**src/rtl/mc_main_controller.sv**
```systemverilog
// Multicycle RV32I control FSM: sequences fetch/decode/execute over a shared datapath,
// with memory wait-state timeout, illegal-opcode trap, SYSTEM pulse and retire counter.
module mc_main_controller #(
  parameter int MEM_TIMEOUT  = 255,
  parameter int TMO_W        = 8,
  parameter int ILLEGAL_TRAP = 1,
  parameter int CNT_W        = 32
) (
  input  logic             clk,
  input  logic             rst_n,
  input  logic [6:0]       opcode,
  input  logic             branch_taken,
  input  logic             mem_ready,
  output logic             mem_req,
  output logic             mem_we,
  output logic             adr_src,
  output logic             ir_write,
  output logic             pc_write,
  output logic             reg_write,
  output logic [1:0]       result_src,
  output logic [1:0]       alu_src_a,
  output logic [1:0]       alu_src_b,
  output logic [2:0]       imm_src,
  output logic [1:0]       alu_op,
  output logic             system_evt,
  output logic             illegal,
  output logic             bus_error,
  output logic [CNT_W-1:0] instret
);
  typedef enum logic [3:0] {
    S_FETCH, S_DECODE, S_MEMADR, S_MEMREAD, S_MEMWB, S_MEMWRITE, S_EXECR, S_EXECI,
    S_ALUWB, S_BRANCH, S_JALRADR, S_JAL, S_UPPER, S_TRAP, S_BERR
  } state_t;

  localparam logic [TMO_W-1:0] TMO = TMO_W'(MEM_TIMEOUT);

  state_t           state, state_n;
  logic [TMO_W-1:0] wcnt;
  logic             in_mem, tmo_hit;

  assign in_mem  = (state == S_FETCH) || (state == S_MEMREAD) || (state == S_MEMWRITE);
  assign tmo_hit = (MEM_TIMEOUT != 0) && (wcnt == TMO) && !mem_ready;

  always_ff @(posedge clk or negedge rst_n) begin
    if (!rst_n) begin
      state   <= S_FETCH;
      wcnt    <= '0;
      instret <= '0;
    end else begin
      state <= state_n;
      // Any state change clears the counter, which covers entry to the three memory states.
      if (state_n != state)
        wcnt <= '0;
      else if (in_mem && !mem_ready)
        wcnt <= wcnt + TMO_W'(1);
      if (state_n == S_FETCH && state != S_FETCH)
        instret <= instret + CNT_W'(1);
    end
  end

  always_comb begin
    state_n    = state;
    mem_req    = 1'b0;
    mem_we     = 1'b0;
    adr_src    = 1'b0;
    ir_write   = 1'b0;
    pc_write   = 1'b0;
    reg_write  = 1'b0;
    result_src = 2'b00;
    alu_src_a  = 2'b00;
    alu_src_b  = 2'b00;
    imm_src    = 3'b000;
    alu_op     = 2'b00;
    system_evt = 1'b0;
    illegal    = 1'b0;
    bus_error  = 1'b0;
    case (state)
      S_FETCH: begin
        mem_req = 1'b1;
        if (mem_ready) begin
          ir_write   = 1'b1;
          alu_src_b  = 2'b10;
          result_src = 2'b10;
          pc_write   = 1'b1;
          state_n    = S_DECODE;
        end else if (tmo_hit) begin
          state_n = S_BERR;
        end
      end
      S_DECODE: begin
        alu_src_a = 2'b01;
        alu_src_b = 2'b01;
        imm_src   = 3'b010;
        case (opcode)
          7'b0110011:             state_n = S_EXECR;
          7'b0010011:             state_n = S_EXECI;
          7'b0000011, 7'b0100011: state_n = S_MEMADR;
          7'b1100011:             state_n = S_BRANCH;
          7'b1101111:             state_n = S_JAL;
          7'b1100111:             state_n = S_JALRADR;
          7'b0110111, 7'b0010111: state_n = S_UPPER;
          7'b0001111:             state_n = S_FETCH;
          7'b1110011: begin
            system_evt = 1'b1;
            state_n    = S_FETCH;
          end
          default:                state_n = (ILLEGAL_TRAP != 0) ? S_TRAP : S_FETCH;
        endcase
      end
      S_MEMADR: begin
        alu_src_a = 2'b10;
        alu_src_b = 2'b01;
        imm_src   = opcode[5] ? 3'b001 : 3'b000;
        state_n   = opcode[5] ? S_MEMWRITE : S_MEMREAD;
      end
      S_MEMREAD: begin
        mem_req = 1'b1;
        adr_src = 1'b1;
        if (mem_ready)    state_n = S_MEMWB;
        else if (tmo_hit) state_n = S_BERR;
      end
      S_MEMWB: begin
        result_src = 2'b01;
        reg_write  = 1'b1;
        state_n    = S_FETCH;
      end
      S_MEMWRITE: begin
        mem_req = 1'b1;
        mem_we  = 1'b1;
        adr_src = 1'b1;
        if (mem_ready)    state_n = S_FETCH;
        else if (tmo_hit) state_n = S_BERR;
      end
      S_EXECR: begin
        alu_src_a = 2'b10;
        alu_op    = 2'b10;
        state_n   = S_ALUWB;
      end
      S_EXECI: begin
        alu_src_a = 2'b10;
        alu_src_b = 2'b01;
        alu_op    = 2'b10;
        state_n   = S_ALUWB;
      end
      S_ALUWB: begin
        reg_write = 1'b1;
        state_n   = S_FETCH;
      end
      S_BRANCH: begin
        alu_src_a = 2'b10;
        alu_op    = 2'b01;
        pc_write  = branch_taken;
        state_n   = S_FETCH;
      end
      S_JALRADR: begin
        alu_src_a = 2'b10;
        alu_src_b = 2'b01;
        state_n   = S_JAL;
      end
      S_JAL: begin
        alu_src_a = 2'b01;
        alu_src_b = 2'b10;
        imm_src   = 3'b011;
        pc_write  = 1'b1;
        state_n   = S_ALUWB;
      end
      S_UPPER: begin
        alu_src_a = opcode[5] ? 2'b11 : 2'b01;
        alu_src_b = 2'b01;
        imm_src   = 3'b100;
        state_n   = S_ALUWB;
      end
      S_TRAP:  illegal   = 1'b1;
      S_BERR:  bus_error = 1'b1;
      default: state_n   = S_FETCH;
    endcase
    // Reset silences every control, including the FETCH memory request.
    if (!rst_n) begin
      mem_req    = 1'b0;
      mem_we     = 1'b0;
      adr_src    = 1'b0;
      ir_write   = 1'b0;
      pc_write   = 1'b0;
      reg_write  = 1'b0;
      result_src = 2'b00;
      alu_src_a  = 2'b00;
      alu_src_b  = 2'b00;
      imm_src    = 3'b000;
      alu_op     = 2'b00;
      system_evt = 1'b0;
      illegal    = 1'b0;
      bus_error  = 1'b0;
    end
  end
endmodule

```
**config.mk**
```make
export PLATFORM = ihp-sg13g2
export DESIGN_NAME = mc_main_controller
export DESIGN_NICKNAME = d
export VERILOG_FILES = /design/src/rtl/mc_main_controller.sv
export SDC_FILE = /design/constraint.sdc
export NUM_CORES = 1
export LEC_CHECK = 0
export ABC_AREA = 1
export BUFFER_PORTS_ARGS = -buffer_cell sg13g2_buf_2
export CORE_UTILIZATION = 50
export DETAILED_ROUTE_END_ITERATION = 10
export GPL_TIMING_DRIVEN = 0
export HOLD_SLACK_MARGIN = 0.05
export PLACE_DENSITY = 0.78
export SKIP_LAST_GASP = 1
export SLEW_MARGIN = 20
export SYNTH_ARGS = -nofsm -noshare
export SYNTH_HDL_FRONTEND = slang
export SYNTH_SLANG_ARGS = --single-unit
```
**constraint.sdc**
```tcl
create_clock -name clk -period 1.66 [get_ports clk]
set_input_delay 0 -clock clk [delete_from_list [all_inputs] [get_ports clk]]
set_output_delay 0 -clock clk [all_outputs]
set_load 0.05 [all_outputs]
```
**ihp-sg13g2_excerpts/config.mk**
```make
# Some lines of ihp-sg13g2/config.mk
# The design's config.mk overrides what is set with ?=.
export DONT_USE_CELLS += \
sg13g2_lgcp_1 \
sg13g2_sighold \
sg13g2_slgcp_1 \
sg13g2_dfrbp_2
export CORE_MARGIN ?= 17.5
export PLACE_DENSITY ?= 0.65
export MIN_ROUTING_LAYER    ?= Metal2
export MAX_ROUTING_LAYER    ?= Metal5
```
**ihp-sg13g2_excerpts/tech.lef**
```lef
# Some lines of ihp-sg13g2/lef/sg13g2_tech.lef
LAYER Metal2
  TYPE ROUTING ;
  DIRECTION VERTICAL ;
  PITCH 0.48 ;
  WIDTH 0.20 ;
END Metal2
LAYER Metal3
  TYPE ROUTING ;
  DIRECTION HORIZONTAL ;
  PITCH 0.42 ;
  WIDTH 0.20 ;
END Metal3
LAYER Metal4
  TYPE ROUTING ;
  DIRECTION VERTICAL ;
  PITCH 0.48 ;
  WIDTH 0.20 ;
END Metal4
LAYER Metal5
  TYPE ROUTING ;
  DIRECTION HORIZONTAL ;
  PITCH 0.42 ;
  WIDTH 0.20 ;
END Metal5
# Some lines of ihp-sg13g2/lef/sg13g2_stdcell.lef
SITE CoreSite
  CLASS CORE ;
  SIZE 0.48 BY 3.78 ;
END CoreSite
```
**ihp-sg13g2_excerpts/setRC.tcl**
```tcl
# Some lines of ihp-sg13g2/setRC.tcl
# kohm/um and pF/um, for estimates until the routed wires are extracted.
set_layer_rc -layer Metal2 -resistance 2.53519E-03 -capacitance 1.69121E-04
set_layer_rc -layer Metal3 -resistance 1.54329E-03 -capacitance 1.82832E-04
set_layer_rc -layer Metal4 -resistance 6.31424E-04 -capacitance 1.66454E-04
set_layer_rc -layer Metal5 -resistance 6.84051E-04 -capacitance 8.57431E-05
set_wire_rc -signal -resistance 2.07259E-03 -capacitance 1.73072E-04
set_wire_rc -clock -resistance 2.48603E-03 -capacitance 1.44812E-04
```
**ihp-sg13g2_excerpts/cells.lib**
```liberty
/* An excerpt, not the whole library; the values are those that the flow read. It holds, for a
   selection of cell families, the type with the most instances after synthesis. Some cells of the
   worst setup path after synthesis are included. Some of that path's arcs have their delay table,
   with only the index points near the path's slews and loads. Everything else is left out. */
/* ihp-sg13g2/lib/sg13g2_stdcell_typ_1p20V_25C.lib */
library (sg13g2_stdcell_typ_1p20V_25C) {
  delay_model : table_lookup;
  capacitive_load_unit (1,pf);
  leakage_power_unit : "1pW";
  time_unit : "1ns";
  voltage_unit : "1V";
  nom_temperature : 25;
  nom_voltage : 1.2;
  operating_conditions (sg13g2_stdcell_typ_1p20V_25C) {
    process : 1;
    temperature : 25;
    voltage : 1.2;
  }
  lu_table_template (TIMING_DELAY_7x7ds1) {
    variable_1 : input_net_transition;
    variable_2 : total_output_net_capacitance;
  }
  cell (sg13g2_dfrbpq_1) {
    area : 48.9888;
    cell_leakage_power : 510.516;
    pin (Q) {
      direction : "output";
      function : "IQ";
      max_capacitance : 0.3;
      timing () {
        related_pin : "CLK";
        timing_sense : non_unate;
        timing_type : rising_edge;
        cell_rise (TIMING_DELAY_7x7ds1) {
          index_1 ("0.0186, 0.0966, 0.174");
          index_2 ("0.039, 0.0648");
          values ( \
            "0.264872, 0.336742", \
            "0.303134, 0.374646", \
            "0.328671, 0.400172" \
          );
        }
      }
    }
    pin (CLK) {
      direction : "input";
      capacitance : 0.00276968;
      rise_capacitance : 0.00296935;
      fall_capacitance : 0.00253673;
    }
    pin (D) {
      direction : "input";
      capacitance : 0.00141962;
      rise_capacitance : 0.00140953;
      fall_capacitance : 0.00142972;
    }
    pin (RESET_B) {
      direction : "input";
      capacitance : 0.00508666;
      rise_capacitance : 0.00509659;
      fall_capacitance : 0.00507838;
    }
    ff (IQ,IQN) {
      clear : "RESET_B'";
      clocked_on : "CLK";
      next_state : "D";
    }
  }
  cell (sg13g2_inv_1) {
    area : 5.4432;
    pin (Y) {
      direction : "output";
      function : "!(A)";
      max_capacitance : 0.3;
      timing () {
        related_pin : "A";
        timing_sense : negative_unate;
        timing_type : combinational;
        cell_fall (TIMING_DELAY_7x7ds1) {
          index_1 ("0.0186, 0.0966, 0.174, 0.3294, 0.6408");
          index_2 ("0.001, 0.0234");
          values ( \
            "0.0198838, 0.0721482", \
            "0.0396842, 0.11785", \
            "0.0504068, 0.151895", \
            "0.0639681, 0.20284", \
            "0.0825663, 0.278092" \
          );
        }
      }
    }
    pin (A) {
      direction : "input";
      capacitance : 0.00286745;
      rise_capacitance : 0.0029192;
      fall_capacitance : 0.00281571;
    }
  }
  cell (sg13g2_nand2_1) {
    area : 7.2576;
    cell_leakage_power : 81.2456;
    pin (Y) {
      direction : "output";
      function : "!(A*B)";
      max_capacitance : 0.3;
    }
    pin (A) {
      direction : "input";
      capacitance : 0.00288593;
      rise_capacitance : 0.00292764;
      fall_capacitance : 0.00284422;
    }
    pin (B) {
      direction : "input";
      capacitance : 0.00297812;
      rise_capacitance : 0.00309603;
      fall_capacitance : 0.0028602;
    }
  }
  cell (sg13g2_nand3_1) {
    area : 9.072;
    pin (Y) {
      direction : "output";
      function : "!(A*B*C)";
      max_capacitance : 0.3;
      timing () {
        related_pin : "A";
        timing_sense : negative_unate;
        timing_type : combinational;
        cell_fall (TIMING_DELAY_7x7ds1) {
          index_1 ("0.0186, 0.0966, 0.174");
          index_2 ("0.001, 0.0234");
          values ( \
            "0.0439296, 0.180243", \
            "0.0694206, 0.217081", \
            "0.0856332, 0.252329" \
          );
        }
      }
    }
    pin (A) {
      direction : "input";
      capacitance : 0.00287977;
      rise_capacitance : 0.00291574;
      fall_capacitance : 0.0028438;
    }
    pin (B) {
      direction : "input";
      capacitance : 0.00300949;
      rise_capacitance : 0.00311491;
      fall_capacitance : 0.00290407;
    }
    pin (C) {
      direction : "input";
      capacitance : 0.00297917;
      rise_capacitance : 0.00310025;
      fall_capacitance : 0.00285809;
    }
  }
  cell (sg13g2_nor2_1) {
    area : 7.2576;
    cell_leakage_power : 82.9235;
    pin (Y) {
      direction : "output";
      function : "!(A+B)";
      max_capacitance : 0.3;
      timing () {
        related_pin : "B";
        timing_sense : negative_unate;
        timing_type : combinational;
        cell_rise (TIMING_DELAY_7x7ds1) {
          index_1 ("0.0186, 0.0966");
          index_2 ("0.001, 0.0234, 0.039");
          values ( \
            "0.0354437, 0.167884, 0.257977", \
            "0.0583183, 0.203188, 0.293381" \
          );
        }
      }
    }
    pin (A) {
      direction : "input";
      capacitance : 0.00304068;
      rise_capacitance : 0.00301218;
      fall_capacitance : 0.00306918;
    }
    pin (B) {
      direction : "input";
      capacitance : 0.00291906;
      rise_capacitance : 0.00299277;
      fall_capacitance : 0.00284534;
    }
  }
  cell (sg13g2_nor2_2) {
    area : 10.8864;
    pin (Y) {
      direction : "output";
      function : "!(A+B)";
      max_capacitance : 0.3;
      timing () {
        related_pin : "B";
        timing_sense : negative_unate;
        timing_type : combinational;
        cell_rise (TIMING_DELAY_7x7ds1) {
          index_1 ("0.174, 0.3294, 0.6408");
          index_2 ("0.001, 0.0234");
          values ( \
            "0.062146, 0.161613", \
            "0.0767924, 0.204997", \
            "0.0960221, 0.26652" \
          );
        }
      }
    }
    pin (A) {
      direction : "input";
      capacitance : 0.00580332;
      rise_capacitance : 0.0057576;
      fall_capacitance : 0.00584904;
    }
    pin (B) {
      direction : "input";
      capacitance : 0.00560432;
      rise_capacitance : 0.00575112;
      fall_capacitance : 0.00545751;
    }
  }
  cell (sg13g2_nor3_2) {
    area : 16.3296;
    pin (Y) {
      direction : "output";
      function : "!(A+B+C)";
      max_capacitance : 0.6;
      timing () {
        related_pin : "C";
        timing_sense : negative_unate;
        timing_type : combinational;
        cell_rise (TIMING_DELAY_7x7ds1) {
          index_1 ("0.0966, 0.174, 0.3294, 0.6408");
          index_2 ("0.001, 0.0468");
          values ( \
            "0.0695274, 0.282839", \
            "0.0837911, 0.313448", \
            "0.103388, 0.372808", \
            "0.131708, 0.469908" \
          );
        }
      }
    }
    pin (A) {
      direction : "input";
      capacitance : 0.00575969;
      rise_capacitance : 0.00569391;
      fall_capacitance : 0.00582547;
    }
    pin (B) {
      direction : "input";
      capacitance : 0.0057518;
      rise_capacitance : 0.00575015;
      fall_capacitance : 0.00575344;
    }
    pin (C) {
      direction : "input";
      capacitance : 0.00557185;
      rise_capacitance : 0.00574315;
      fall_capacitance : 0.00540054;
    }
  }
}
```
**Use of the excerpt's cells after synthesis**

Instances and area:

| cell | number | area of all instances (µm²) |
|---|---|---|
| nor2_1 | 57 | 413.7 |
| nand2_1 | 54 | 391.9 |
| dfrbpq_1 | 44 | 2,155.5 |
| inv_1 | 43 | 234.1 |
| nand3_1 | 21 | 190.5 |
| nor3_2 | 4 | 65.3 |
| nor2_2 | 4 | 43.5 |
| types not in the excerpt (21) | 119 | 1,266.4 |
| total | 346 | 4,760.9 |

**Cell delays on the worst setup path before layout**

Ideal clock, no wire load.

- Kind: register -> register
- Clock arrival at the launching flip-flop: 0.0000 ns

Arc by arc:

| cell | arc | edges | input transition (ns) | fanout | output load (pF) | cell delay (ns) |
|---|---|---|---|---|---|---|
| dfrbpq_1 | CLK->Q | rise->rise | 0.0000 | 4 | 0.0590 | 0.3117 |
| inv_1 | A->Y | rise->fall | 0.2460 | 3 | 0.0091 | 0.0998 |
| nor4_1 | A->Y | fall->rise | 0.0735 | 1 | 0.0029 | 0.1565 |
| nand3_1 | A->Y | rise->fall | 0.1170 | 1 | 0.0028 | 0.0861 |
| nor3_1 | C->Y | fall->rise | 0.0825 | 1 | 0.0029 | 0.0930 |
| nand2_1 | A->Y | rise->fall | 0.0969 | 2 | 0.0059 | 0.0777 |
| nor2_1 | B->Y | fall->rise | 0.0590 | 2 | 0.0060 | 0.0784 |
| inv_1 | A->Y | rise->fall | 0.0746 | 1 | 0.0058 | 0.0491 |
| nor3_2 | B->Y | fall->rise | 0.0346 | 3 | 0.0110 | 0.1146 |
| nand4_1 | A->Y | rise->fall | 0.1087 | 3 | 0.0133 | 0.1895 |
| nor3_2 | C->Y | fall->rise | 0.2005 | 5 | 0.0169 | 0.1694 |
| nand3_1 | A->Y | rise->fall | 0.1625 | 3 | 0.0159 | 0.1924 |
| nor2_2 | B->Y | fall->rise | 0.1775 | 2 | 0.0058 | 0.0841 |
| nand2_1 | A->Y | rise->fall | 0.0689 | 1 | 0.0028 | 0.0536 |
| nand2_1 | A->Y | fall->rise | 0.0384 | 1 | 0.0029 | 0.0340 |
| nand2_1 | A->Y | rise->fall | 0.0547 | 1 | 0.0014 | 0.0427 |

- Data arrival time: 1.8327 ns
- Required time: 1.5393 ns
- Path slack: -0.2934 ns

==> run summary <==
clk slew on worst S/H paths: 50 ps
critical path class: flop to flop
CP startpoint kind: flop
Tapcell Cnt: 0
clock sinks: 44
Leak: 213 nW
post-synth top area cell: dfrbpq_1
RSZ-0062 raised after global routing: yes
Mapped Nets: 357
fin. max-slew vios: 0
final non-filler cell total: 494
first-pass GRT wire length: 16800 microns
# diodes: 0
Unique masters post-synth: 28
Final period util: 1.17
Post-layout nets: 500
status: finished, violations left
worst slew margin relative to its limit: 0.893
crit-path cells: nand2_2 > nor2_2 > nand2_2 > nand2_1 > nand2_1 > nand2_2 > nand2_2 > nand2b_2 > nor2_2 > nand2_2 > nor2b_2 > nand2_2 > nor2b_2 > nand3_1 > buf_1 > nor3_2 > buf_2 > a21oi_2 > nor2b_1
reg-to-reg critical path endpoint: instret[15]
Via density: 5.48
GR Util All Layers: 0.0833
crit path capture: instret[15]
prevailing post-synth register cell: dfrbpq_1
Core Util, Final: 0.683
chip height: 133 microns
sequential group share of total power: 0.481
vias: 2709
placed insts: 417
Die X: 133 microns
vias in the first global route: 2723
drt first pass iters: 4
Clk pwr share: 0.130
NetSw: 1.21 mW
P per Cell Area: 567 nW/um^2
critical path's largest stage delay: 200 ps
combinational power share: 0.389
ANT nets after route: 0
I/O Pins: 63
final instance area: 6260 sq um
FMAX: 0.513 GHz
WL/cell: 21.6 microns
Clock Latency Late Sink: 220 ps
cell count of the worst reg-to-reg path: 19
CTS Root Buffer Type: buf_4
Placement Setup Slack: -492 ps
max cap viols: 0
Core Rows: 25
TritonCTS Buffers: 9
setup ws final: -288 ps
Final Hold Violating Endpoints: 0
initial antenna violation count: 0
CP Max Fanout: 3
Worst EP required: 1760 ps
hpwl dp: 7350 microns
GRT Residual Overflow: 0
Peak VDD IR: 0.00953 V
Synth Instances: 346
setup slack, reg-to-reg: -290 ps
Post-Place Cell Area: 5500 sq um
CTS tree: done
max-fanout violation count: 0
Mapped Area: 4760 sq um
post-route minimum period: 1950 ps
register area share after synthesis: 0.453
CP delay by family, top: simple AND/OR/NAND/NOR gates
Critical Path AT: 2050 ps
effective utilization at floorplan: 0.520
pin count of the biggest net entering global routing: 9
# setup viols final: 25
failing checks: negative setup slack
worst setup path startpoint: wcnt[6]
Worst setup EP type: flop
R2R Path Start: wcnt[6]
Mean Syn Cell Area: 13.8 sq um
yosys warns: 1
die area: 17600 sq um
drc violations: 0
total internal power: 2.33 mW
CTS max path bufs: 2
share of layout cells above drive strength 1: 0.346
Buffers & Inverters on Critical Path: 2
Yosys top cell area share: 0.453
gp weighted congestion: 0.493
switching share of power: 0.342
DRT Wirelength: 10700 microns
#FFs+latches synth: 44
Tightest Hold Check Type: primary input to async pin
# H-tree levels: 3
initial DRC count: 289
Clock Skew: 4.92 ps
IO buf count: 62
Area contributors post-synth: dfrbpq_1 (45%), nor2_1 (8.7%), nand2_1 (8.2%)
Core Region: 9160 sq um
Area Overhead vs Synth: 31.4%
Crit-path slowest cell: dfrbpq_2
Crit. path cell count: 19
worst slew pin tran: 268 ps
CP dominant cell by count: nand2_2
kinds of logic (layout without fill, tap and decap cells):
family | Yosys count | after routing | synth area share
buffers and inverters | 50 | 198 | 0.0606
xor gates and xnor gates | 24 | 24 | 0.0732
DFF | 44 | 44 | 0.453
AOI/OAI and AO/OA | 29 | 29 | 0.0583
and+or+nand+nor | 199 | 199 | 0.355
layout make-up:
type,count,area (sq um)
fill,473,2900
multi-input combinational,252,2490
sequential,44,2200
timing repair buffer,132,1090
inverter,48,292
clock buffer,12,152
clock inverter,4,21.8
buffer,2,16.3
worst min-delay path by stage:
stage | slack (ps) | depth (start not counted) | endpoint | start
2_1_floorplan | 100 | 0 | instret[15] | rst_n
3_3_place_gp | 280 | 3 | pc_write | branch_taken
3_5_place_dp | 280 | 3 | pc_write | branch_taken
4_1_cts | 70 | 2 | instret[4] | rst_n
5_1_grt | 80 | 2 | instret[4] | rst_n
6_report | 90 | 2 | instret[4] | rst_n
power by group through the flow:
stage / Sequential, mW / Clock (mW) / Combinational [mW]
floorplan: 1.83 / 0 / 0.714
global placement: 1.72 / 0 / 1.10
detailed placement: 1.72 / 0 / 1.12
CTS: 1.70 / 0.479 / 1.24
global route: 1.72 / 0.518 / 1.50
finish: 1.71 / 0.461 / 1.38
cells in the final DEF, fill, tap and decap left out:
cell,instances
a21o_1,2
a21oi_1,15
a21oi_2,3
a221oi_1,1
a22oi_1,1
and2_1,2
buf_1,68
buf_2,68
buf_4,10
dfrbpq_1,22
dfrbpq_2,22
inv_1,41
inv_2,8
inv_4,3
nand2_1,43
nand2_2,21
nand2b_1,1
nand2b_2,1
nand3_1,21
nand3b_1,1
nand4_1,6
nor2_1,44
nor2_2,17
nor2b_1,7
nor2b_2,6
nor3_1,16
nor3_2,11
nor4_2,1
o21ai_1,7
or2_1,1
xnor2_1,19
xor2_1,5
cell usage after synthesis (2+ instances only):
cell type	count
xor2_1	5
nor3_2	4
nor3_1	23
nand4_1	6
inv_2	4
a21o_1	2
nor2b_2	3
nor2_1	57
o21ai_1	7
nand3_1	21
dfrbpq_1	44
nand2_2	10
inv_1	43
and2_1	2
a21oi_1	18
nor2_2	4
nor2b_1	10
nand2_1	54
buf_1	2
xnor2_1	19
through the flow:
stage               setup TNS [ps]  hold WS [ps]  power, mW
floorplan                     -901          97.0       2.55
global placement             -4330           276       2.82
detailed placement           -5600           279       2.85
CTS                          -2560          71.4       3.43
global route                 -8260          78.6       3.74
finish                       -4520          88.1       3.55
flip-flops by register name, indices dropped and copies added, names as in the netlist:
signal,flops
wcnt,8
state,4
instret,32
metal layers:
layer | GRT usage | vias up | wire length (microns) | part of all wire
Metal1 | - | 1435 | - | -
Metal2 | 0.231 | 1179 | 6240 | 0.58
Metal3 | 0.115 | 95 | 3870 | 0.36
Metal4 | 0.00188 | 0 | 567 | 0.053
Metal5 | 0 | - | 0 | 0
repair_timing:
action	in CTS	in global routing
setup buffers	54	22
pin swaps	20	27
hold buffers	0	0
setup endpoints to repair	17	33
resized for setup	16	18
(Power assumes the default switching activity.)
